===== config.mk =====
export PLATFORM = ihp-sg13g2
export DESIGN_NAME = dispatch_scheduler_flat
export DESIGN_NICKNAME = d
export VERILOG_FILES = /design/src/rtl/dispatch_scheduler_pkg.sv /design/src/rtl/dispatch_scheduler_if.sv /design/src/rtl/dispatch_scheduler_route.sv /design/src/rtl/dispatch_scheduler.sv /design/src/flat_wrapper.sv
export SDC_FILE = /design/constraint.sdc
export NUM_CORES = 1
export LEC_CHECK = 0
export BUFFER_PORTS_ARGS = -buffer_cell sg13g2_buf_2
export CAP_MARGIN = 25
export CORE_MARGIN = 30
export CORE_UTILIZATION = 55
export DETAILED_ROUTE_END_ITERATION = 6
export PLACE_DENSITY = 0.81
export SLEW_MARGIN = 20
export SYNTH_ARGS = -nofsm -noshare
export SYNTH_HDL_FRONTEND = slang
export SYNTH_HIERARCHICAL = 1
export SYNTH_SLANG_ARGS = --single-unit

===== constraint.sdc =====
create_clock -name clk -period 4.23 [get_ports clk]
set_input_delay 0.423 -clock clk [delete_from_list [all_inputs] [get_ports clk]]
set_output_delay 0.423 -clock clk [all_outputs]
set_load 0.02 [all_outputs]

===== src/rtl/dispatch_scheduler_pkg.sv =====
// Shared types and default sizing for the rename-to-RS dispatch scheduler.
// Combinational/registered stages exchange per-slot routing decisions via DispRouteSt.
package dispatch_scheduler_pkg;

    localparam int DECODE_WIDTH     = 2;
    localparam int RS_NUM_DEFAULT   = 4;
    localparam int RS_DEPTH_DEFAULT = 8;
    localparam int RS_CREDIT_W      = $clog2(RS_DEPTH_DEFAULT + 1);
    localparam int RS_SEL_W         = $clog2(RS_NUM_DEFAULT);
    localparam int RS_PORT_W        = 2;

    typedef struct packed {
        logic [3:0] opcode;
        logic [6:0] pdst;
        logic [5:0] rob_idx;
    } RsBaseSt;

    typedef struct packed {
        logic                 valid;
        logic [RS_SEL_W-1:0]  rs;
        logic [RS_PORT_W-1:0] port;
    } DispRouteSt;

endpackage


===== src/rtl/dispatch_scheduler_if.sv =====
// Dispatch group in, per-RS write ports and credit state out.
// No ready back-pressure from the RS side; acceptance is the only throttle.
interface dispatch_scheduler_if
    import dispatch_scheduler_pkg::*;
#(
    parameter int RS_NUM      = RS_NUM_DEFAULT,
    parameter int RS_DEPTH    = RS_DEPTH_DEFAULT,
    parameter int RS_WR_WIDTH = 2,
    parameter int FREE_WIDTH  = 2,
    parameter int DISP_WIDTH  = DECODE_WIDTH
);
    localparam int SEL_W    = $clog2(RS_NUM);
    localparam int FREE_W   = $clog2(FREE_WIDTH + 1);
    localparam int CREDIT_W = $clog2(RS_DEPTH + 1);

    logic                                  flush_i;
    logic    [DISP_WIDTH-1:0]              disp_valid_i;
    logic    [DISP_WIDTH-1:0][SEL_W-1:0]   disp_rs_sel_i;
    RsBaseSt [DISP_WIDTH-1:0]              disp_base_i;
    logic    [DISP_WIDTH-1:0]              disp_accept_o;
    logic    [RS_NUM-1:0][FREE_W-1:0]      rs_free_cnt_i;
    logic    [RS_NUM-1:0][RS_WR_WIDTH-1:0] rs_wr_valid_o;
    RsBaseSt [RS_NUM-1:0][RS_WR_WIDTH-1:0] rs_base_o;
    logic    [RS_NUM-1:0][CREDIT_W-1:0]    credit_o;

    modport master (
        output flush_i, disp_valid_i, disp_rs_sel_i, disp_base_i, rs_free_cnt_i,
        input  disp_accept_o, rs_wr_valid_o, rs_base_o, credit_o
    );

    modport slave (
        input  flush_i, disp_valid_i, disp_rs_sel_i, disp_base_i, rs_free_cnt_i,
        output disp_accept_o, rs_wr_valid_o, rs_base_o, credit_o
    );

endinterface


===== src/rtl/dispatch_scheduler_route.sv =====
// In-order prefix acceptance and per-RS write-port assignment; purely combinational.
// A slot is refused when its RS lacks credit or write ports, and that refusal ends the walk.
module dispatch_route
    import dispatch_scheduler_pkg::*;
#(
    parameter int RS_NUM      = RS_NUM_DEFAULT,
    parameter int RS_WR_WIDTH = 2,
    parameter int DISP_WIDTH  = DECODE_WIDTH,
    parameter int CREDIT_W    = RS_CREDIT_W,
    localparam int SEL_W      = $clog2(RS_NUM)
) (
    input  logic       [DISP_WIDTH-1:0]            valid,
    input  logic       [DISP_WIDTH-1:0][SEL_W-1:0] rs_sel,
    input  logic       [RS_NUM-1:0][CREDIT_W-1:0]  credit,
    output logic       [DISP_WIDTH-1:0]            accept,
    output DispRouteSt [DISP_WIDTH-1:0]            route,
    output logic       [RS_NUM-1:0][CREDIT_W-1:0]  rs_used
);

    always_comb begin
        logic             walking;
        logic [SEL_W-1:0] r;
        accept  = '0;
        route   = '0;
        rs_used = '0;
        walking = 1'b1;
        r       = '0;
        for (int j = 0; j < DISP_WIDTH; j++) begin
            r = rs_sel[j];
            // rs_used doubles as the next free port index for that RS
            if (walking && valid[j] && (credit[r] > rs_used[r]) &&
                (rs_used[r] < CREDIT_W'(RS_WR_WIDTH))) begin
                accept[j]      = 1'b1;
                route[j].valid = 1'b1;
                route[j].rs    = RS_SEL_W'(r);
                route[j].port  = RS_PORT_W'(rs_used[r]);
                rs_used[r]     = rs_used[r] + CREDIT_W'(1);
            end else begin
                walking = 1'b0;
            end
        end
    end

endmodule


===== src/rtl/dispatch_scheduler.sv =====
// Credit-based dispatch from rename into the reservation stations.
// Accepted slots reach the RS write ports one cycle later; credits gate acceptance instead of RS ready.
module dispatch_scheduler
    import dispatch_scheduler_pkg::*;
#(
    parameter int RS_NUM      = RS_NUM_DEFAULT,
    parameter int RS_DEPTH    = RS_DEPTH_DEFAULT,
    parameter int RS_WR_WIDTH = 2,
    parameter int FREE_WIDTH  = 2,
    parameter int DISP_WIDTH  = DECODE_WIDTH
) (
    input logic           clk,
    input logic           a_rst_n,
    dispatch_scheduler_if.slave dif
);
    localparam int CREDIT_W = $clog2(RS_DEPTH + 1);

    logic [1:0] rst_sync;
    logic       rst_n;

    logic       [RS_NUM-1:0][CREDIT_W-1:0]    credit_q;
    logic       [RS_NUM-1:0][CREDIT_W-1:0]    credit_d;
    logic       [RS_NUM-1:0][CREDIT_W-1:0]    rs_used;
    logic       [RS_NUM-1:0]                  over_depth;
    logic       [DISP_WIDTH-1:0]              route_accept;
    DispRouteSt [DISP_WIDTH-1:0]              route;
    logic       [RS_NUM-1:0][RS_WR_WIDTH-1:0] wr_valid_q;
    logic       [RS_NUM-1:0][RS_WR_WIDTH-1:0] wr_valid_d;
    RsBaseSt    [RS_NUM-1:0][RS_WR_WIDTH-1:0] base_q;
    RsBaseSt    [RS_NUM-1:0][RS_WR_WIDTH-1:0] base_d;

    // Assert asynchronously, release synchronously to core timing
    always_ff @(posedge clk or negedge a_rst_n) begin
        if (!a_rst_n) begin
            rst_sync <= '0;
        end else begin
            rst_sync <= {rst_sync[0], 1'b1};
        end
    end
    assign rst_n = rst_sync[1];

    dispatch_route #(
        .RS_NUM      (RS_NUM),
        .RS_WR_WIDTH (RS_WR_WIDTH),
        .DISP_WIDTH  (DISP_WIDTH),
        .CREDIT_W    (CREDIT_W)
    ) u_route (
        .valid   (dif.disp_valid_i),
        .rs_sel  (dif.disp_rs_sel_i),
        .credit  (credit_q),
        .accept  (route_accept),
        .route   (route),
        .rs_used (rs_used)
    );

    always_comb begin
        logic [CREDIT_W:0] sum;
        sum        = '0;
        credit_d   = credit_q;
        over_depth = '0;
        for (int r = 0; r < RS_NUM; r++) begin
            sum = {1'b0, credit_q[r]} + (CREDIT_W+1)'(dif.rs_free_cnt_i[r]) - {1'b0, rs_used[r]};
            over_depth[r] = !dif.flush_i && (sum > (CREDIT_W+1)'(RS_DEPTH));
            credit_d[r]   = dif.flush_i ? CREDIT_W'(RS_DEPTH) : sum[CREDIT_W-1:0];
        end
    end

    // Idle ports keep their old payload; only the strobe matters there
    always_comb begin
        wr_valid_d = '0;
        base_d     = base_q;
        for (int j = 0; j < DISP_WIDTH; j++) begin
            if (route[j].valid && !dif.flush_i) begin
                wr_valid_d[route[j].rs][route[j].port] = 1'b1;
                base_d[route[j].rs][route[j].port]     = dif.disp_base_i[j];
            end
        end
    end

    always_ff @(posedge clk or negedge rst_n) begin
        if (!rst_n) begin
            credit_q   <= {RS_NUM{CREDIT_W'(RS_DEPTH)}};
            wr_valid_q <= '0;
            base_q     <= '0;
        end else begin
            credit_q   <= credit_d;
            wr_valid_q <= wr_valid_d;
            base_q     <= base_d;
        end
    end

    // A free count pushing credit past depth means the RS returned entries it never held
    assert property (@(posedge clk) disable iff (!rst_n) over_depth == '0);

    assign dif.disp_accept_o = dif.flush_i ? '0 : route_accept;
    assign dif.rs_wr_valid_o = wr_valid_q;
    assign dif.rs_base_o     = base_q;
    assign dif.credit_o      = credit_q;

endmodule


===== src/flat_wrapper.sv =====
// flat-port wrapper written by rule: the top's interface ports become plain ports
module dispatch_scheduler_flat import dispatch_scheduler_pkg::*;
#(
    parameter int RS_NUM      = RS_NUM_DEFAULT,
    parameter int RS_DEPTH    = RS_DEPTH_DEFAULT,
    parameter int RS_WR_WIDTH = 2,
    parameter int FREE_WIDTH  = 2,
    parameter int DISP_WIDTH  = DECODE_WIDTH
)
  (clk, a_rst_n, dif_flush_i, dif_disp_valid_i, dif_disp_rs_sel_i, dif_disp_base_i, dif_rs_free_cnt_i, dif_disp_accept_o, dif_rs_wr_valid_o, dif_rs_base_o, dif_credit_o);
  dispatch_scheduler_if #(.RS_NUM(RS_NUM), .RS_DEPTH(RS_DEPTH), .RS_WR_WIDTH(RS_WR_WIDTH), .FREE_WIDTH(FREE_WIDTH), .DISP_WIDTH(DISP_WIDTH)) dif_i ();
  input logic clk;
  input logic a_rst_n;
  input wire logic [$bits(dif_i.flush_i)-1:0] dif_flush_i;
  input wire logic [$bits(dif_i.disp_valid_i)-1:0] dif_disp_valid_i;
  input wire logic [$bits(dif_i.disp_rs_sel_i)-1:0] dif_disp_rs_sel_i;
  input wire logic [$bits(dif_i.disp_base_i)-1:0] dif_disp_base_i;
  input wire logic [$bits(dif_i.rs_free_cnt_i)-1:0] dif_rs_free_cnt_i;
  output wire logic [$bits(dif_i.disp_accept_o)-1:0] dif_disp_accept_o;
  output wire logic [$bits(dif_i.rs_wr_valid_o)-1:0] dif_rs_wr_valid_o;
  output wire logic [$bits(dif_i.rs_base_o)-1:0] dif_rs_base_o;
  output wire logic [$bits(dif_i.credit_o)-1:0] dif_credit_o;
  assign dif_i.flush_i = dif_flush_i;
  assign dif_i.disp_valid_i = dif_disp_valid_i;
  assign dif_i.disp_rs_sel_i = dif_disp_rs_sel_i;
  assign dif_i.disp_base_i = dif_disp_base_i;
  assign dif_i.rs_free_cnt_i = dif_rs_free_cnt_i;
  assign dif_disp_accept_o = dif_i.disp_accept_o;
  assign dif_rs_wr_valid_o = dif_i.rs_wr_valid_o;
  assign dif_rs_base_o = dif_i.rs_base_o;
  assign dif_credit_o = dif_i.credit_o;
  dispatch_scheduler #(.RS_NUM(RS_NUM), .RS_DEPTH(RS_DEPTH), .RS_WR_WIDTH(RS_WR_WIDTH), .FREE_WIDTH(FREE_WIDTH), .DISP_WIDTH(DISP_WIDTH)) u_core (.clk(clk), .a_rst_n(a_rst_n), .dif(dif_i));
endmodule

* Yosys cells after proc, flatten, opt, wreduce, memory -nomap -nowiden *
Cells that the tools add are included.

word-level totals
  bits in registers = 162

operators by class
  add/subtract/negate cells = 10
  order comparisons = 16
  mux-type cells = 46
  bitwise gates (word level) = 2
  reductions and logical operators = 14

operators with widths
  operator               count
  $bwmux W136            2
  $mux W136              2
  $demux W34 S2          2
  $mux W34               2
  $mux W4                10
  $demux W17 S1          2
  $mux W17               2
  $bmux W4 S2            4
  $mux W16               2
  $add A4 B2 Y4          4
  $and A16 B16 Y16       1
  $bwmux W16             1
  $demux W4 S2           2
  $mux W8                2
  $sub A4 B4 Y4          4
  $logic_and A1 B1 Y1    13
  $ge A2 B1 Y1 const B   6
  $lt A2 B3 Y1 const B   4
  $mux W5                2
  $add A4 B1 Y4 const B  2
  $demux W2 S2           2
  $gt A4 B4 Y1           2
  $lt A4 B2 Y1 const B   2
  $or A8 B8 Y8           1
  other kinds (5)        12

* Longest topological paths before layout *
  depth after elaboration = 20
  mapped depth = 14

* Hierarchy *
Netlist, hierarchy kept.

modules (own cells, without submodules)
  module              instances  cells an instance  area an instance (µm²)  seq. area each (µm²)
  dispatch_scheduler  1          695                15,650.9                7,936.2
  dispatch_route      1          81                 801.9                   0.0

* Worst setup path before layout *
OpenSTA, ideal clock, no wires.

  path type = in2reg
  from = input dif_disp_rs_sel_i[1]
  to = register u_core.base_q, in the netlist u_core/dif.rs_base_o[108]
  setup time = 0.122 ns
  arrival time = 2.102 ns
  setup slack = 2.006 ns
  cell stages on the path = 14
  buffers on the path = 4
  path through = buf_8 nor2b_1 a221oi_1 a22oi_1 a21o_1 inv_1 buf_1 inv_1 nor3_1 nor2b_2 and3_1 buf_8 buf_8 mux2_1

RTL lines
  what                    RTL line                  text
  start: declaration      flat_wrapper.sv:16        input wire logic [$bits(dif_i.disp_rs_sel_i)-1:0] dif_disp_rs_sel_i;
  end signal: assignment  dispatch_scheduler.sv:88  base_q <= base_d;
  end: declaration        dispatch_scheduler.sv:29  RsBaseSt [RS_NUM-1:0][RS_WR_WIDTH-1:0] base_q;

==> summary.md <==
| Metric | Value |
|---|---|
| Pleak | `a little under 800 nW` |
| HP Class | `reg2reg` |
| Vias in the first global route | `between 6000 and 7000` |
| Dominant cell type by area after synthesis | `dfrbpq_1` |
| Clock share of power | `0.281` |
| Post-synth top area share | `0.482` |
| TAP cells | `0` |
| Reg-to-Reg End | `u_core/dif.rs_base_o[130]$_DFF_PN0_` |
| Setup-failing EPs final | `0` |
| Seq pwr share | `0.484` |
| FF-to-FF path depth | `12` |
| Layout fillers | `1374` |
| Hold worst-path end | `u_core/rst_sync[1]$_DFF_PN0_` |
| Synth Warn # | `5` |
| Top-count cell post-synth | `mux2_1` |
| Crit start category | `input pin` |
| Slew @ Worst Pin | `approximately 1300 ps` |
| Critical path type | `in2reg` |
| Hold Crit Depth | `0` |
| Clock buffer depth | `3` |
| Hold slack | `about 190 ps` |
| Worst slew margin | `0.496` |
| Antenna-violating nets left | `0` |
| Final hold viol count | `0` |
| Ratio of cells with drive above 1 in the final layout | `0.266` |
| Die H | `233 um` |
| Critical Path Sink Type | `register` |
| GRT Total Usage | `0.0927` |
| Fin cells | `a little over 1000` |
| Max VDD drop | `slightly below 3000 uV` |
| Max-fanout violation count | `1` |
| Initial Utilization | `0.561` |
| FP Rows | `45` |
| CTS buffer count | `49` |
| Final WL | `between 30 and 40 mm` |
| Detailed Route Iter0 Violations | `~270` |
| Sequential share of the synthesized area | `0.482` |
| DR vias | `6349` |
| PD cells | `about 300 nW/um2` |
| Post-CTS setup buffers | `0` |
| Critical Path RT | `between 4000 and 5000 ps` |
| I/O pin total | `approximately 210` |
| Part of the power in combinational logic | `0.235` |
| Skew final | `14.2 ps` |
| Clk Latency, worst-skew pair | `~380 ps` |
| Switching Share | `0.237` |
| R2R Setup Slk | `~1600 ps` |
| First drt pass iteration count | `4` |
| Status | `complete, but fails checks` |
| Worst hold path startpoint | `u_core/rst_sync[0]$_DFF_PN0_` |
| Clock period minus worst slack | `2680 ps` |
| Post-Syn Area | `16500 um2` |
| Fin nets | `1066` |
| Routed len/inst | `between 30 and 40 um` |
| Synth Register Bits | `162` |
| CTS tree | `built` |
| First-pass GRT wire length | `approximately 56 mm` |
| Clock Pin Slew Worst Setup and Hold Paths | `~20 ps` |
| Pint | `~0.0044 W` |
| CTS H-tree lvls | `5` |
| Placer Congestion | `approximately 0.58` |
| Vias per std cell | `approximately 6.3` |
| Largest net degree at the start of global routing | `19` |
| # hold bufs at CTS | `0` |
| HPWL after DPL | `29.9 mm` |
| Post-synthesis cell type count | `34` |
| Ys flop type | `dfrbpq_1` |
| Synthesized instance count | `between 700 and 800` |
| Root buffer cell | `buf_8` |
| # DRC | `0` |
| Dpl cells | `about 960` |
| Synthesized area per cell | `about 21 um2` |
| I/O Buffers | `about 210` |
| CP Max Fanout | `8` |
| Sw Pwr | `~0.0014 W` |
| CP Data Arrival Time | `around 3000 ps` |
| Number of antenna violations at the first check in global routing | `0` |
| Synth-to-Final Area Change | `17.6%` |
| Synth area leaders | `dfrbpq_1 48%, mux2_1 30%, xnor2_1 2.6%, buf_1 2.4%, buf_8 2.0%` |
| Remaining global-route overflow | `0` |
| Core area | `about 30000 um2` |
| FF-to-FF Start | `u_core/dif.credit_o[4]$_DFF_PN0_` |
| Diode count | `0` |
| Failing checks | `fanout limit` |
| Period Utilization, post-route | `0.633` |
| Sink Count | `~160` |
| Post-cts gate resize count | `0` |
| Fin Setup TNS | `0 ps` |
| DIE AREA | `approximately 54000 um2` |
| Commonest cells in the synthesized netlist | `272 x mux2_1, 162 x dfrbpq_1, 54 x buf_1` |
| RSZ-0062 raised after global routing | `false` |
| Max Slew Vio Count | `0` |
| Fmax | `373 MHz` |
| Die W | `around 230 um` |
| Max_cap viols | `0` |
## critical path, cell delays in order
cell	delay, ps
buf_2	60
buf_1	150
nor2_1	70
a221oi_1	360
a22oi_1	270
a21o_1	210
inv_1	90
inv_1	40
nor3_1	110
and2_1	150
and3_1	260
buf_1	280
buf_1	240
mux2_1	200
## through the flow
| step | setup WS, ps | util | area (um2) | power (W) |
|---|---|---|---|---|
| finish | 1550 | 0.660 | 19300 | 0.00579 |
| global placement | 1320 | 0.608 | 17800 | 0.00415 |
| CTS | 1590 | 0.660 | 19300 | 0.00581 |
| detailed placement | 1230 | 0.608 | 17800 | 0.00418 |
| global route | 1340 | 0.660 | 19300 | 0.00600 |
| floorplan | 1160 | - | 16500 | 0.00366 |
## sequential cells by signal, summed over array words and instances, names as in the netlist
register                  cells
u_core/dif.credit_o          16
u_core/dif.rs_base_o        136
u_core/dif.rs_wr_valid_o      8
u_core/rst_sync               2
## metal layers
layer	vias up	wire (um)	global-route usage
Metal1	3257	-	-
Metal2	3002	19800	0.222
Metal3	88	17800	0.153
Metal4	2	972	0.00384
Metal5	-	61	0
## cells by family after synthesis
group | after synthesis | synth area share
buf+inv | 101 | 0.0659
flops | 162 | 0.482
simple gates | 151 | 0.0807
xor+xnor | 38 | 0.0335
other cells | 2 | 0.000882
compound gates | 48 | 0.0320
mux | 274 | 0.305
## how the worst max path moves through the flow
stage	start	end	slack [ps]
after floorplan	u_core/rst_sync[1]$_DFF_PN0_	u_core/dif.credit_o[0]$_DFF_PN0_	1160
after global placement	dif_disp_rs_sel_i[1]	u_core/dif.rs_base_o[122]$_DFF_PN0_	1320
after detailed placement	dif_disp_rs_sel_i[1]	u_core/dif.rs_base_o[130]$_DFF_PN0_	1230
after CTS	u_core/dif.credit_o[4]$_DFF_PN0_	u_core/dif.rs_base_o[130]$_DFF_PN0_	1590
after global routing	u_core/dif.credit_o[4]$_DFF_PN0_	u_core/dif.rs_base_o[130]$_DFF_PN0_	1340
final	dif_disp_rs_sel_i[1]	u_core/dif.rs_base_o[130]$_DFF_PN0_	1550
## layout make-up
| cell class | instances | area [um2] | share of cell area |
|---|---|---|---|
| sequential | 162 | 7940 | 0.410 |
| multi-input combinational | 511 | 7420 | 0.383 |
| timing repair buffer | 266 | 2320 | 0.120 |
| clock buffer | 49 | 1500 | 0.0778 |
| tie | 12 | 87.1 | 0.00450 |
| inverter | 13 | 72.6 | 0.00375 |
| clock inverter | 2 | 10.9 | 0.000563 |
## power by group through the flow
stage | Clock [W] | Combinational [W] | Sequential, W
after detailed placement | 0 | 0.00136 | 0.00281
after global routing | 0.00170 | 0.00146 | 0.00284
after global placement | 0 | 0.00134 | 0.00281
after floorplan | 0 | 0.000634 | 0.00303
final | 0.00163 | 0.00136 | 0.00280
after CTS | 0.00164 | 0.00137 | 0.00280
## layout by cell type, fill, tap and decap left out, types with 13 or more instances in the layout
| cell | instances |
|---|---|
| and2_1 | 13 |
| buf_1 | 54 |
| buf_16 | 16 |
| buf_2 | 212 |
| buf_8 | 33 |
| dfrbpq_1 | 162 |
| inv_1 | 14 |
| mux2_1 | 272 |
| nand2_1 | 43 |
| nand2b_1 | 13 |
| nor2_1 | 29 |
| nor2b_1 | 15 |
| o21ai_1 | 18 |
| xnor2_1 | 30 |
Note: power is estimated with default switching activity, not from simulation.
